$ cat src/rtl/upstream_link_serializer.sv
// upstream_link_serializer: credit-gated serializer that splits core words into channel beats.
// One-entry input buffer feeds a beat shifter; io_token rising edges return credits.
module upstream_link_serializer #(
    parameter int DATA_WIDTH = 64,
    parameter int CHANNELS   = 2,
    parameter int CH_WIDTH   = 8,
    parameter int CREDITS    = 64
) (
    input  logic                               clk,
    input  logic                               rst,
    input  logic                               core_valid_in,
    input  logic [DATA_WIDTH-1:0]              core_data_in,
    output logic                               core_ready_out,
    output logic                               io_valid_out,
    output logic [CHANNELS*CH_WIDTH-1:0]       io_data_out,
    input  logic                               io_token,
    output logic [$clog2(CREDITS+1)-1:0]       credits_avail,
    output logic [15:0]                        words_sent,
    output logic                               credit_err
);
    localparam int BW    = CHANNELS * CH_WIDTH;
    localparam int BEATS = DATA_WIDTH / BW;
    localparam int IW    = BEATS > 1 ? $clog2(BEATS) : 1;
    localparam int CW    = $clog2(CREDITS + 1);
    localparam logic [CW-1:0] CMAX = CW'(CREDITS);
    localparam logic [IW-1:0] LAST = IW'(BEATS - 1);

    generate
        if (BEATS < 1 || BEATS * BW != DATA_WIDTH) begin : g_bad_width
            $error("DATA_WIDTH must be a positive multiple of CHANNELS*CH_WIDTH");
        end
    endgenerate

    typedef enum logic {IDLE, SEND} state_t;

    state_t                state, state_nx;
    logic [IW-1:0]         beat_idx, beat_nx;
    logic                  buf_valid, buf_nx;
    logic [DATA_WIDTH-1:0] buf_data, shift;
    logic                  tok_q;
    logic                  accept, at_last, load, ret;

    assign accept  = core_valid_in && core_ready_out;
    assign at_last = state == SEND && beat_idx == LAST;
    assign load    = buf_valid && credits_avail != '0 && (state == IDLE || at_last);
    assign ret     = io_token && !tok_q;
    assign buf_nx  = load ? 1'b0 : accept ? 1'b1 : buf_valid;

    always_ff @(posedge clk or posedge rst) begin
        if (rst) begin
            state    <= IDLE;
            beat_idx <= '0;
        end else begin
            state    <= state_nx;
            beat_idx <= beat_nx;
        end
    end

    always_comb begin
        state_nx = load ? SEND : at_last ? IDLE : state;
        beat_nx  = (load || at_last) ? '0 : state == SEND ? beat_idx + IW'(1) : beat_idx;
    end

    // ready is the registered complement of the next buffer state, so it never
    // depends combinationally on core_valid_in or io_token
    always_ff @(posedge clk or posedge rst) begin
        if (rst) begin
            buf_valid      <= 1'b0;
            buf_data       <= '0;
            shift          <= '0;
            tok_q          <= 1'b0;
            credits_avail  <= CMAX;
            words_sent     <= '0;
            credit_err     <= 1'b0;
            core_ready_out <= 1'b0;
        end else begin
            tok_q          <= io_token;
            buf_valid      <= buf_nx;
            core_ready_out <= !buf_nx;
            if (accept)
                buf_data <= core_data_in;
            shift <= load ? buf_data : shift >> BW;
            if (at_last)
                words_sent <= words_sent + 16'd1;
            if (load && !ret)
                credits_avail <= credits_avail - CW'(1);
            else if (ret && !load && credits_avail == CMAX)
                credit_err <= 1'b1;
            else if (ret && !load)
                credits_avail <= credits_avail + CW'(1);
        end
    end

    assign io_valid_out = state == SEND;
    assign io_data_out  = io_valid_out ? shift[BW-1:0] : '0;
endmodule

$ cat config.mk
export PLATFORM = ihp-sg13g2
export DESIGN_NAME = upstream_link_serializer
export DESIGN_NICKNAME = d
export VERILOG_FILES = /design/src/rtl/upstream_link_serializer.sv
export SDC_FILE = /design/constraint.sdc
export NUM_CORES = 1
export LEC_CHECK = 0
export BUFFER_PORTS_ARGS = -buffer_cell sg13g2_buf_2
export CAP_MARGIN = 15
export CORE_MARGIN = 24
export CORE_UTILIZATION = 55
export DETAILED_ROUTE_END_ITERATION = 10
export GPL_ROUTABILITY_DRIVEN = 0
export MAX_ROUTING_LAYER = Metal4
export PLACE_DENSITY = 0.86
export SKIP_CTS_REPAIR_TIMING = 1
export SYNTH_ARGS = -nofsm -noshare
export SYNTH_HDL_FRONTEND = slang
export SYNTH_SLANG_ARGS = --single-unit
export TNS_END_PERCENT = 20
$ cat constraint.sdc
create_clock -name clk -period 3.57 [get_ports clk]
set_clock_uncertainty 0.15 [all_clocks]
set_input_delay 0.1785 -clock clk [delete_from_list [all_inputs] [get_ports clk]]
set_output_delay 0.1785 -clock clk [all_outputs]
set_load 0.005 [all_outputs]
# Yosys cells after proc, flatten, opt, wreduce, memory -nomap -nowiden
# Cells that the tools add are included.
dict set report classes {
  add_sub_neg 4
  n_mul 0
  div 0
  magnitude_cmp 0
  n_eq_ne 3
  n_shift 0
  mux 11
  bitwise_logic 2
  reduce_logical 20
}
# op n
set op_table {}
lappend op_table {{$mux 64} 1}
lappend op_table {{$mux 7} 3}
lappend op_table {{$add 16x1->16 const B} 1}
lappend op_table {{$mux 16} 1}
lappend op_table {{$logic_and 1x1->1} 8}
lappend op_table {{$add 7x1->7 const B} 1}
lappend op_table {{$eq 7x7->1 const B} 1}
lappend op_table {{$reduce_bool 7->1} 1}
lappend op_table {{$sub 7x1->7 const B} 1}
lappend op_table {{$reduce_bool 2->1} 3}
lappend op_table {{$logic_not 1->1} 4}
lappend op_table {{$mux 1} 4}
lappend op_table {{$mux 2} 2}
lappend op_table {{$reduce_and 2->1} 2}
lappend op_table {{$add 2x1->2 const B} 1}
lappend op_table {{$eq 2x2->1 const B} 1}
lappend op_table {{$logic_or 1x1->1} 2}
lappend op_table {{$ne 2x2->1 const B} 1}
lappend op_table {{$not 1->1} 2}
dict set report totals {
  register_bits 158
  latch_bits 0
  ramBits 0
  romBits 0
  inputBits 68
  output_inout_bits 42
  memories 0
}

# Longest topological paths before layout
# Gate-level depths: netlist of the first run.
dict set report logic_depth {
  depth_word 9
  ltp_mapped 8
  ltp_nobuf 5
}

# Worst setup path after synthesis of the first run
# Ideal clock, no wire load.
dict set report synth_timing {
  path_kind {register -> register}
  startpoint {reg credits_avail[1]}
  endpoint {reg credits_avail[0]}
  setup_time_ps 124
  t_arrival_ps 1035
  path_slack_ps 2260
  path_stages_with_launch 9
  period_less_slack_ps 1310
  path_cell_list {dfrbpq_1 -> buf_8 -> nor3_2 -> nand4_1 -> and2_1 -> buf_4 -> buf_16 -> a221oi_1 -> nand2_1}
}
dict set report synth_between {
  elab_chain_cells 8
  elab_cells_between_ends 12
  classes_between {2 x eq/ne; 1 x mux; 9 x reduce/logical}
}
# element line
set synth_lines {}
lappend synth_lines {{from (decl)} 17} ;# output logic [$clog2(CREDITS+1)-1:0] credits_avail,
lappend synth_lines {{from (signal assigned)} 86} ;# credits_avail <= credits_avail - CW'(1);
lappend synth_lines {{from (signal assigned)} 90} ;# credits_avail <= credits_avail + CW'(1);
lappend synth_lines {{$reduce_bool 7->1} 45} ;# assign load = buf_valid && credits_avail != '0 && (state == IDLE || at_last);
lappend synth_lines {{$logic_and 1x1->1 (2 in a row)} 45}
lappend synth_lines {{$logic_not 1->1} {87, 89}}
lappend synth_lines {{$logic_and 1x1->1} {87, 89}}
lappend synth_lines {{$logic_and 1x1->1} 87} ;# else if (ret && !load && credits_avail == CMAX)
lappend synth_lines {{$ne 2x2->1 (no source line)} --}
lappend synth_lines {{$reduce_and 2->1 (no source line)} --}
# Several ways; a longest one is shown, not always the timed one.
# A chain may end at the register's enable or synchronous reset.

# Worst setup path in the final report of the first run
dict set report layout_timing {
  startpoint {reg beat_idx[0]}
  endpoint {reg shift[0]}
}
dict set report layout_between {
  elab_chain_cells 5
}
# element line
set layout_lines {}
lappend layout_lines {{from (decl)} 37} ;# logic [IW-1:0] beat_idx, beat_nx;
lappend layout_lines {{from (signal assigned)} 55} ;# beat_idx <= beat_nx;
lappend layout_lines {{$eq 2x2->1} 44} ;# assign at_last = state == SEND && beat_idx == LAST;
lappend layout_lines {{$logic_and 1x1->1} 44}
lappend layout_lines {{$logic_or 1x1->1} 45}
lappend layout_lines {{$logic_and 1x1->1} 45}
lappend layout_lines {{$mux 64} 82} ;# shift <= load ? buf_data : shift >> BW;
lappend layout_lines {{to (signal assigned)} 82}
lappend layout_lines {{to (decl)} 39} ;# logic [DATA_WIDTH-1:0] buf_data, shift;
# Every way passes these cells.

==> results of run 1 <==
==> critical path: stages (launching register included) <==
cell and delay (ns):
sg13g2_dfrbpq_1 0.24, sg13g2_nand2_1 0.13, sg13g2_a21oi_2 0.20, sg13g2_and2_1 0.20, sg13g2_buf_1 0.20, sg13g2_buf_1 0.28, sg13g2_buf_1 0.23, sg13g2_buf_1 0.22
sg13g2_mux2_1 0.20
==> metal layers <==
layer | share of wire (%) | global-route usage [%]
Metal2 | 56 | 18.8
Metal3 | 38 | 11.2
Metal4 | 5.4 | 0.122
Metal5 | 0 | -
==> worst paths after layout <==
path,slack (ns),cells past startpoint,to,start
hold reg to reg,0.12,1,shift[50],buf_data[50]
setup / recovery,1.39,8,shift[0],beat_idx[0]
setup reg to reg,1.39,8,shift[0],beat_idx[0]
min in group asynchronous,0.34,3,credits_avail[4],rst
hold / removal,0.04,4,buf_valid,core_valid_in
max in group asynchronous,1.94,7,shift[18],rst
==> sequential cells by signal, indices dropped and copies added (netlist names) <==
name	count
beat_idx	2
buf_data	64
buf_valid	1
core_ready_out	1
credit_err	1
credits_avail	7
io_valid_out	1
shift	64
tok_q	1
words_sent	16
==> kinds of logic after synthesis <==
logic type / share of synthesized area, %
flip-flops: 67.8
multiplexers: 18.0
XOR/XNOR: 2.80
buffers and inverters: 2.88
AO/OA/AOI/OAI: 1.03
AND/OR/NAND/NOR: 7.49
==> cell type report <==
type | instances | area, sq um | area share (%)
multi-input combinational | 236 | 3340 | 22.2
timing repair buffer | 223 | 2410 | 16.0
inverter | 7 | 38.1 | 0.253
sequential | 158 | 7740 | 51.4
clock buffer | 49 | 1500 | 9.99
clock inverter | 2 | 10.9 | 0.0723
==> report_power, final <==
part | internal [mW] | switching [mW]
combinational | 0.735 | 0.488
clock | 1.33 | 0.601
sequential | 3.41 | 0.273
total | 5.47 | 1.36
==> metrics by stage <==
stage / hold slack, ns / total power, mW
floorplan: 0.0607 / 4.51
global placement: 0.114 / 4.74
detailed placement: 0.116 / 4.81
CTS: -0.259 / 6.74
global route: 0.0323 / 7.09
finish: 0.0435 / 6.83
==> cells in the mapped netlist (all sizes together) <==
master  instances  area share (%)
inv             7            0.33
and2           38             3.0
nor2            9            0.57
or3             1            0.11
a21o            2            0.22
nand4          10            0.95
xor2            5            0.64
nand2b          1           0.080
o21ai           3            0.24
buf            27             2.5
a221oi          2            0.25
nor3            4            0.45
a22oi           2            0.19
dfrbpq        158              68
mux2          113              18
and4            4            0.51
or2             1           0.080
xnor2          17             2.2
nand3           7            0.56
nor4            4            0.38
a21oi           1            0.13
nand2          11            0.70
nor2b           1           0.080
==> cell usage in the layout, fill, tap and decap left out, drive strengths merged <==
master	synthesis	routed
a21o	2	2
a21oi	1	1
a221oi	2	2
a22oi	2	2
and2	38	38
and4	4	4
buf	27	206
dfrbpq	158	158
dlygate4sd3	0	66
inv	7	9
mux2	113	113
nand2	11	11
nand2b	1	1
nand3	7	7
nand4	10	10
nor2	9	9
nor2b	1	1
nor3	4	4
nor4	4	4
o21ai	3	3
or2	1	1
or3	1	1
xnor2	17	17
xor2	5	5
==> impl_metrics.yaml, run 1 <==
status:
  outcome: "complete, but fails checks"
  failed_checks: "max-fanout violations"
detailed_routing:
  detail_route.wl_per_cell_microns: 35.0
  drt-initial-drc-count: 286
  detail_route.wirelength.metal2_microns: 13300
  metal3WireLength_microns: 9010
  routed-via-count: 4171
  route.antenna.remaining_nets: 0
  detail_route.drc_violations: 0
  metal4RoutedLength_microns: 1280
  viasPerCell: 6.18
  drtPass1Iterations: 4
  drt_wl_total_microns: 23600
synth:
  synth_area_sq_um: 11400
  synth.ff_latch_count: 158
  post_synth_num_cell_types: 28
  syn_avg_cell_area_sq_um: 26.7
  synth_sequential_area_ratio_pct: 67.8
  postSynthCellCount: 428
  syn_nets: 496
  synth_warnings: 1
cts:
  cts_root_buf: "sg13g2_buf_8"
  clock_insertion_delay_at_the_later_pin_of_the_skew_report_ns: 0.37
  clock_tree_from_tritoncts: "built"
  cts_num_sinks: 158
  cts-root-to-sink-buffers: 3
  cts-buffers-inserted: 49
  worst_setup_hold_path_clk_slew_ns: 0.03
  clock_tree.htree_level_count: 5
placed_design:
  post_place_setup_slack_ns: 1.54
  detailedPlacementHpwl_microns: 14200
  placement.cell_area_sq_um: 12500
  buffer_ports.inserted: 109
  dpl.cell_count: 558
setup_path:
  crit_path_end_kind: "flop"
  crit_fanout: 8
  critPathRequiredTime_ns: 3.66
  critPathLaunchType: "flop"
  crit_type: "flop to flop"
  crit_arrival_ns: 2.27
die:
  chipHeight_microns: 192
  boundaryPins: 110
  die_area_sq_um: 36900
  chipWidth_microns: 192
  core_region_area_sq_um: 20100
  floorplan.initialDensity_pct: 56.7
  well_tap_count: 0
  placementRows: 37
grt:
  global_route.overflow_total: 0
  grt_start_max_net_pins: 17
  antenna_found_initial: 0
  grt_first_pass_wirelength_microns: 30000
  groute.usage.overall_pct: 10.1
  first_global_vias: 4169
cells_and_area:
  final.fill_count: 708
  antenna_cells_inserted: 0
  utilization_of_the_core_after_routing_pct: 74.7
  post_layout_nonfiller_instances: 675
  flow.area_growth_from_synthesis_pct: 31.9
  finalNetCount: 743
  final_layout_size_suffix_gt1_share_pct: 23.9
  fin_area_sq_um: 15100
min_path:
  worstHoldPathType: "primary input to flop"
sta:
  finalHoldViolCount: 0
  maxSlewViolCount: 0
  finalSetupTns_ns: 0
  max_freq_mhz: 459
  setup-violations-final: 0
  rsz0062_at_grt: "false"
  layout_min_cycle_time_ns: 2.18
  worst_margin_pin_slew_ns: 0.330
  layout_worst_path_cycle_share_pct: 61.1
  fanout_violations: 1
  max_slew_margin_pct: 86.8
  fin_ws_ns: 1.39
power:
  p_leak_nw: 474
  p_per_area_nw_per_um2: 454
  max-vdd-ir-drop_v: 0.00445
run:
  maxCapViolCount: 0
Power figures use the tool's default switching activity.
==> run 2: changes to the inputs <==
--- a/config.mk
+++ b/config.mk
@@ -8,11 +8,11 @@
 export BUFFER_PORTS_ARGS = -buffer_cell sg13g2_buf_2
 export CAP_MARGIN = 15
 export CORE_MARGIN = 24
-export CORE_UTILIZATION = 55
+export CORE_UTILIZATION = 50
 export DETAILED_ROUTE_END_ITERATION = 10
 export GPL_ROUTABILITY_DRIVEN = 0
 export MAX_ROUTING_LAYER = Metal4
-export PLACE_DENSITY = 0.86
+export PLACE_DENSITY = 0.83
 export SKIP_CTS_REPAIR_TIMING = 1
 export SYNTH_ARGS = -nofsm -noshare
 export SYNTH_HDL_FRONTEND = slang
==> constraint.sdc (replaced) <==
create_clock -name clk -period 2 [get_ports clk]
set_clock_uncertainty 0.15 [all_clocks]
set_input_delay 0.1 -clock clk [delete_from_list [all_inputs] [get_ports clk]]
set_output_delay 0.1 -clock clk [all_outputs]
set_load 0.005 [all_outputs]
==> impl_metrics.yaml, run 2 (same netlist as run 1, synthesis figures left out) <==
detailed_routing:
  detail_route.drc_violations: 0
  routed-via-count: 4002
  viasPerCell: 5.86
  drtPass1Iterations: 4
  drt-initial-drc-count: 197
  detail_route.wl_per_cell_microns: 29.8
  drt_wl_total_microns: 20300
  route.antenna.remaining_nets: 0
cells_and_area:
  flow.area_growth_from_synthesis_pct: 32.9
  reg.largest.list: "buf_data (64), shift (64), words_sent (16)"
  antenna_cells_inserted: 0
  leading_cell_types_in_the_layout_fill_and_taps_excluded: "sg13g2_dfrbpq_1, sg13g2_buf_2, sg13g2_mux2_1, sg13g2_dlygate4sd3_1, sg13g2_buf_1"
  final_layout_size_suffix_gt1_share_pct: 24.9
  layout.cells.most_common: "sg13g2_dfrbpq_1"
  finalNetCount: 751
sta:
  fanout_violations: 1
  rsz0062_at_grt: "false"
  finalHoldViolCount: 0
  setup-violations-final: 0
  worst_margin_pin_slew_ns: 0.338
  maxSlewViolCount: 0
  layout_min_cycle_time_ns: 1.68
  max_freq_mhz: 596
  hold_ws_ns: 0.0683
  max_slew_margin_pct: 86.5
  layout_worst_path_cycle_share_pct: 84.0
  finalSetupTns_ns: 0
die:
  die_area_sq_um: 39600
  boundaryPins: 110
  chipHeight_microns: 199
  well_tap_count: 0
  floorplan.initialDensity_pct: 51.4
  chipWidth_microns: 199
  core_region_area_sq_um: 22200
  placementRows: 39
setup_path:
  rrSetupSlack_ns: 0.32
  critical_path.reg2reg.startpoint: "credits_avail[1]"
  critPathRequiredTime_ns: 2.09
  crit_path_end_kind: "flop"
  critPathLaunchType: "flop"
  worst_setup_path_startpoint: "credits_avail[1]"
  timing.rr.end: "shift[21]"
  setup.worst_path.end: "shift[21]"
  crit_fanout: 8
  crit_arrival_ns: 1.77
  crit_type: "flop to flop"
  rr_worst_depth: 6
power:
  post_layout_power_mw: 12.1
  p_per_area_nw_per_um2: 795
  p_leak_nw: 588
  p_int_mw: 9.80
  swShare_pct: 18.7
  total_switching_power_mw: 2.25
  seq_power_share_pct: 54.2
  power.clock.fraction_pct: 28.0
  pwr-share-comb_pct: 17.8
  max-vdd-ir-drop_v: 0.00647
placed_design:
  buffer_ports.inserted: 109
  detailedPlacementHpwl_microns: 14500
cts:
  cts-buffers-inserted: 49
  worst_setup_hold_path_clk_slew_ns: 0.02
  cts_root_buf: "sg13g2_buf_8"
  cts_num_sinks: 158
  cts-root-to-sink-buffers: 3
  clock_tree_from_tritoncts: "built"
  clock_insertion_delay_at_the_later_pin_of_the_skew_report_ns: 0.36
  clock_tree.htree_level_count: 5
grt:
  first_global_vias: 4169
  groute.usage.overall_pct: 9.19
  global_route.overflow_total: 0
  grt_first_pass_wirelength_microns: 29400
  grt_start_max_net_pins: 17
  antenna_found_initial: 0
min_path:
  worstHoldPathType: "primary input to flop"
run:
  maxCapViolCount: 0
status:
  failed_checks: "max-fanout violations"
  outcome: "complete, but fails checks"
## run 2: worst min path at each step
stage / startpoint / endpoint / depth (start not counted)
floorplan: io_token / tok_q / 0
global placement: io_token / tok_q / 1
detailed placement: io_token / tok_q / 1
CTS: io_token / tok_q / 1
global route: io_token / tok_q / 2
finish: io_token / tok_q / 2
## run 2: power groups by stage
stage | sequential, mW | combinational, mW | clock (mW)
6_report | 6.54 | 2.14 | 3.38
5_1_grt | 6.64 | 2.35 | 3.56
4_1_cts | 6.55 | 2.06 | 3.41
2_1_floorplan | 6.39 | 1.63 | 0
3_5_place_dp | 6.57 | 2.03 | 0
3_3_place_gp | 6.52 | 1.96 | 0
## run 2: metal layers
metal	up-vias	track usage, %	routed length [microns]	share of wire, %
Metal5	-	-	0	0
Metal4	0	0	318	1.6
Metal3	60	10.2	8380	41
Metal2	1825	17.1	11600	57
Metal1	2117	-	-	-
## run 2: final cells by class
type | instances | area [sq um]
sequential | 158 | 7740
fill | 929 | 7060
multi-input combinational | 236 | 3340
timing repair buffer | 231 | 2530
clock buffer | 49 | 1500
inverter | 7 | 39.9
clock inverter | 2 | 10.9
## run 2: per-stage QoR
stage | util (%) | cells | area, sq um | setup WS (ns)
floorplan | - | 428 | 11400 | 0.171
global placement | 56.4 | 563 | 12500 | 0.453
detailed placement | 56.4 | 563 | 12500 | 0.357
CTS | 63.2 | 614 | 14000 | 0.321
global route | 68.2 | 683 | 15200 | 0.164
finish | 68.2 | 683 | 15200 | 0.321
## run 2: worst max-delay path, cell delays in order, from the launching register on
cell and delay [ns]:
sg13g2_dfrbpq_1 0.26, sg13g2_nor3_2 0.13, sg13g2_nand4_1 0.30, sg13g2_and2_1 0.22
sg13g2_buf_4 0.13, sg13g2_buf_1 0.18, sg13g2_mux2_1 0.18
==> run 3: changes to the inputs <==
==> constraint.sdc (replaced) <==
create_clock -name clk -period 1.4 [get_ports clk]
set_clock_uncertainty 0.15 [all_clocks]
set_input_delay 0.07 -clock clk [delete_from_list [all_inputs] [get_ports clk]]
set_output_delay 0.07 -clock clk [all_outputs]
set_load 0.005 [all_outputs]
==> impl_metrics.yaml, run 3 (same netlist as run 1, synthesis figures left out) <==
status:
  outcome: "complete, but fails checks"
  failed_checks: "max-fanout violations"
cells_and_area:
  flow.area_growth_from_synthesis_pct: 35.6
  leading_cell_types_in_the_layout_fill_and_taps_excluded: "sg13g2_dfrbpq_1, sg13g2_buf_2, sg13g2_mux2_1, sg13g2_dlygate4sd3_1, sg13g2_buf_8"
  finalNetCount: 763
  reg.largest.list: "buf_data (64), shift (64), words_sent (16)"
  antenna_cells_inserted: 0
  multi_input_area_sq_um: 3350
  layout.cells.most_common: "sg13g2_dfrbpq_1"
  final_layout_size_suffix_gt1_share_pct: 27.6
  layout.area.seq_sq_um: 7740
  final.fill_count: 876
setup_path:
  crit_fanout: 8
  crit_chain: "nor2_1 > nand4_1 > nand2_1 > buf_8 > buf_2 > mux2_1"
  worst_path_largest_cell_delay_ns: 0.21
  rrSetupSlack_ns: 0.03
  crit_path_end_kind: "flop"
  crit_type: "flop to flop"
  timing.critical_path.slowest_stage_cell: "sg13g2_dfrbpq_1"
  crit_arrival_ns: 1.46
  critPathLaunchType: "flop"
  critPathRequiredTime_ns: 1.49
power:
  max-vdd-ir-drop_v: 0.00945
  post_layout_power_mw: 17.7
  p_per_area_nw_per_um2: 1140
  p_leak_nw: 583
cts:
  cts-buffers-inserted: 49
  cts_num_sinks: 158
  clock_insertion_delay_at_the_later_pin_of_the_skew_report_ns: 0.37
  cts_root_buf: "sg13g2_buf_8"
  clock_tree_from_tritoncts: "built"
  clock_tree.htree_level_count: 5
  worst_setup_hold_path_clk_slew_ns: 0.03
  cts-root-to-sink-buffers: 3
grt:
  groute.usage.overall_pct: 9.56
  first_global_vias: 4265
  global_route.usage.metal2_pct: 17.6
  grt_first_pass_wirelength_microns: 30700
  busiest_layer: "Metal2"
  grt_start_max_net_pins: 17
  grt_util_metal4_pct: 0.0338
  grtUsagemetal3_pct: 10.7
  antenna_found_initial: 0
  global_route.overflow_total: 0
placed_design:
  buffer_ports.inserted: 109
  detailedPlacementHpwl_microns: 14700
  post_place_setup_slack_ns: 0.0365
sta:
  fanout_violations: 1
  setup-violations-final: 0
  layout_worst_path_cycle_share_pct: 97.8
  layout_min_cycle_time_ns: 1.37
  max_slew_margin_pct: 89.0
  fin_ws_ns: 0.0307
  finalHoldViolCount: 0
  maxSlewViolCount: 0
  rsz0062_at_grt: "true"
  hold_ws_ns: 0.0253
  max_freq_mhz: 730
  worst_margin_pin_slew_ns: 0.275
detailed_routing:
  metal4RoutedLength_microns: 197
  detail_route.wirelength.metal2_microns: 12600
  routed-via-count: 4124
  metal3WireLength_microns: 8870
  drtPass1Iterations: 4
  route.antenna.remaining_nets: 0
  detail_route.wl_per_cell_microns: 31.2
  viasPerCell: 5.93
  drt-initial-drc-count: 224
  detail_route.drc_violations: 0
  drt_wl_total_microns: 21700
die:
  chipHeight_microns: 199
  die_area_sq_um: 39600
  core_region_area_sq_um: 22200
  well_tap_count: 0
  floorplan.initialDensity_pct: 51.4
  placementRows: 39
  chipWidth_microns: 199
  boundaryPins: 110
min_path:
  worstHoldPathType: "primary input to flop"
run:
  maxCapViolCount: 0
## run 3: worst max-delay path, delay by kind of cell (launching register included)
| kind | cells | cell delay (ns) |
|---|---|---|
| simple gates | 3 | 0.43 |
| buf+inv | 2 | 0.25 |
| mux | 1 | 0.20 |
| flops | 1 | 0.21 |
## run 3: layout make-up
type	instances	share of cell area, %
multi-input combinational	236	21.7
inverter	7	0.281
clock buffer	49	9.72
timing repair buffer	243	18.2
sequential	158	50.0
clock inverter	2	0.0703
## run 3: per-stage QoR
step                TNS (ns)  area [sq um]  utilization, %  instances
floorplan                  0         11400               -        428
global placement           0         12800            57.7        576
detailed placement         0         12800            57.7        577
CTS                   -0.763         14300            64.5        628
global route          -0.129         15500            69.7        695
finish                     0         15500            69.7        695
## run 3: worst paths after layout
kind                             startpoint      endpoint  depth (start not counted)
setup reg to reg           credits_avail[4]     shift[34]                          6
hold reg to reg                buf_data[53]     shift[53]                          1
hold / removal                     io_token         tok_q                          2
max in group asynchronous               rst  buf_data[26]                          7
min in group asynchronous               rst  buf_data[59]                          4
setup / recovery           credits_avail[4]     shift[34]                          6
## run 3: per-layer routing
metal / vias up / part of all wire [%]
Metal5: - / 0
Metal4: 0 / 0.91
Metal3: 41 / 41
Metal2: 1942 / 58
Metal1: 2141 / -
## run 3: power breakdown
part,internal (mW),switching [mW]
Sequential,8.69,0.646
Clock,3.39,1.52
Combinational,2.17,1.25
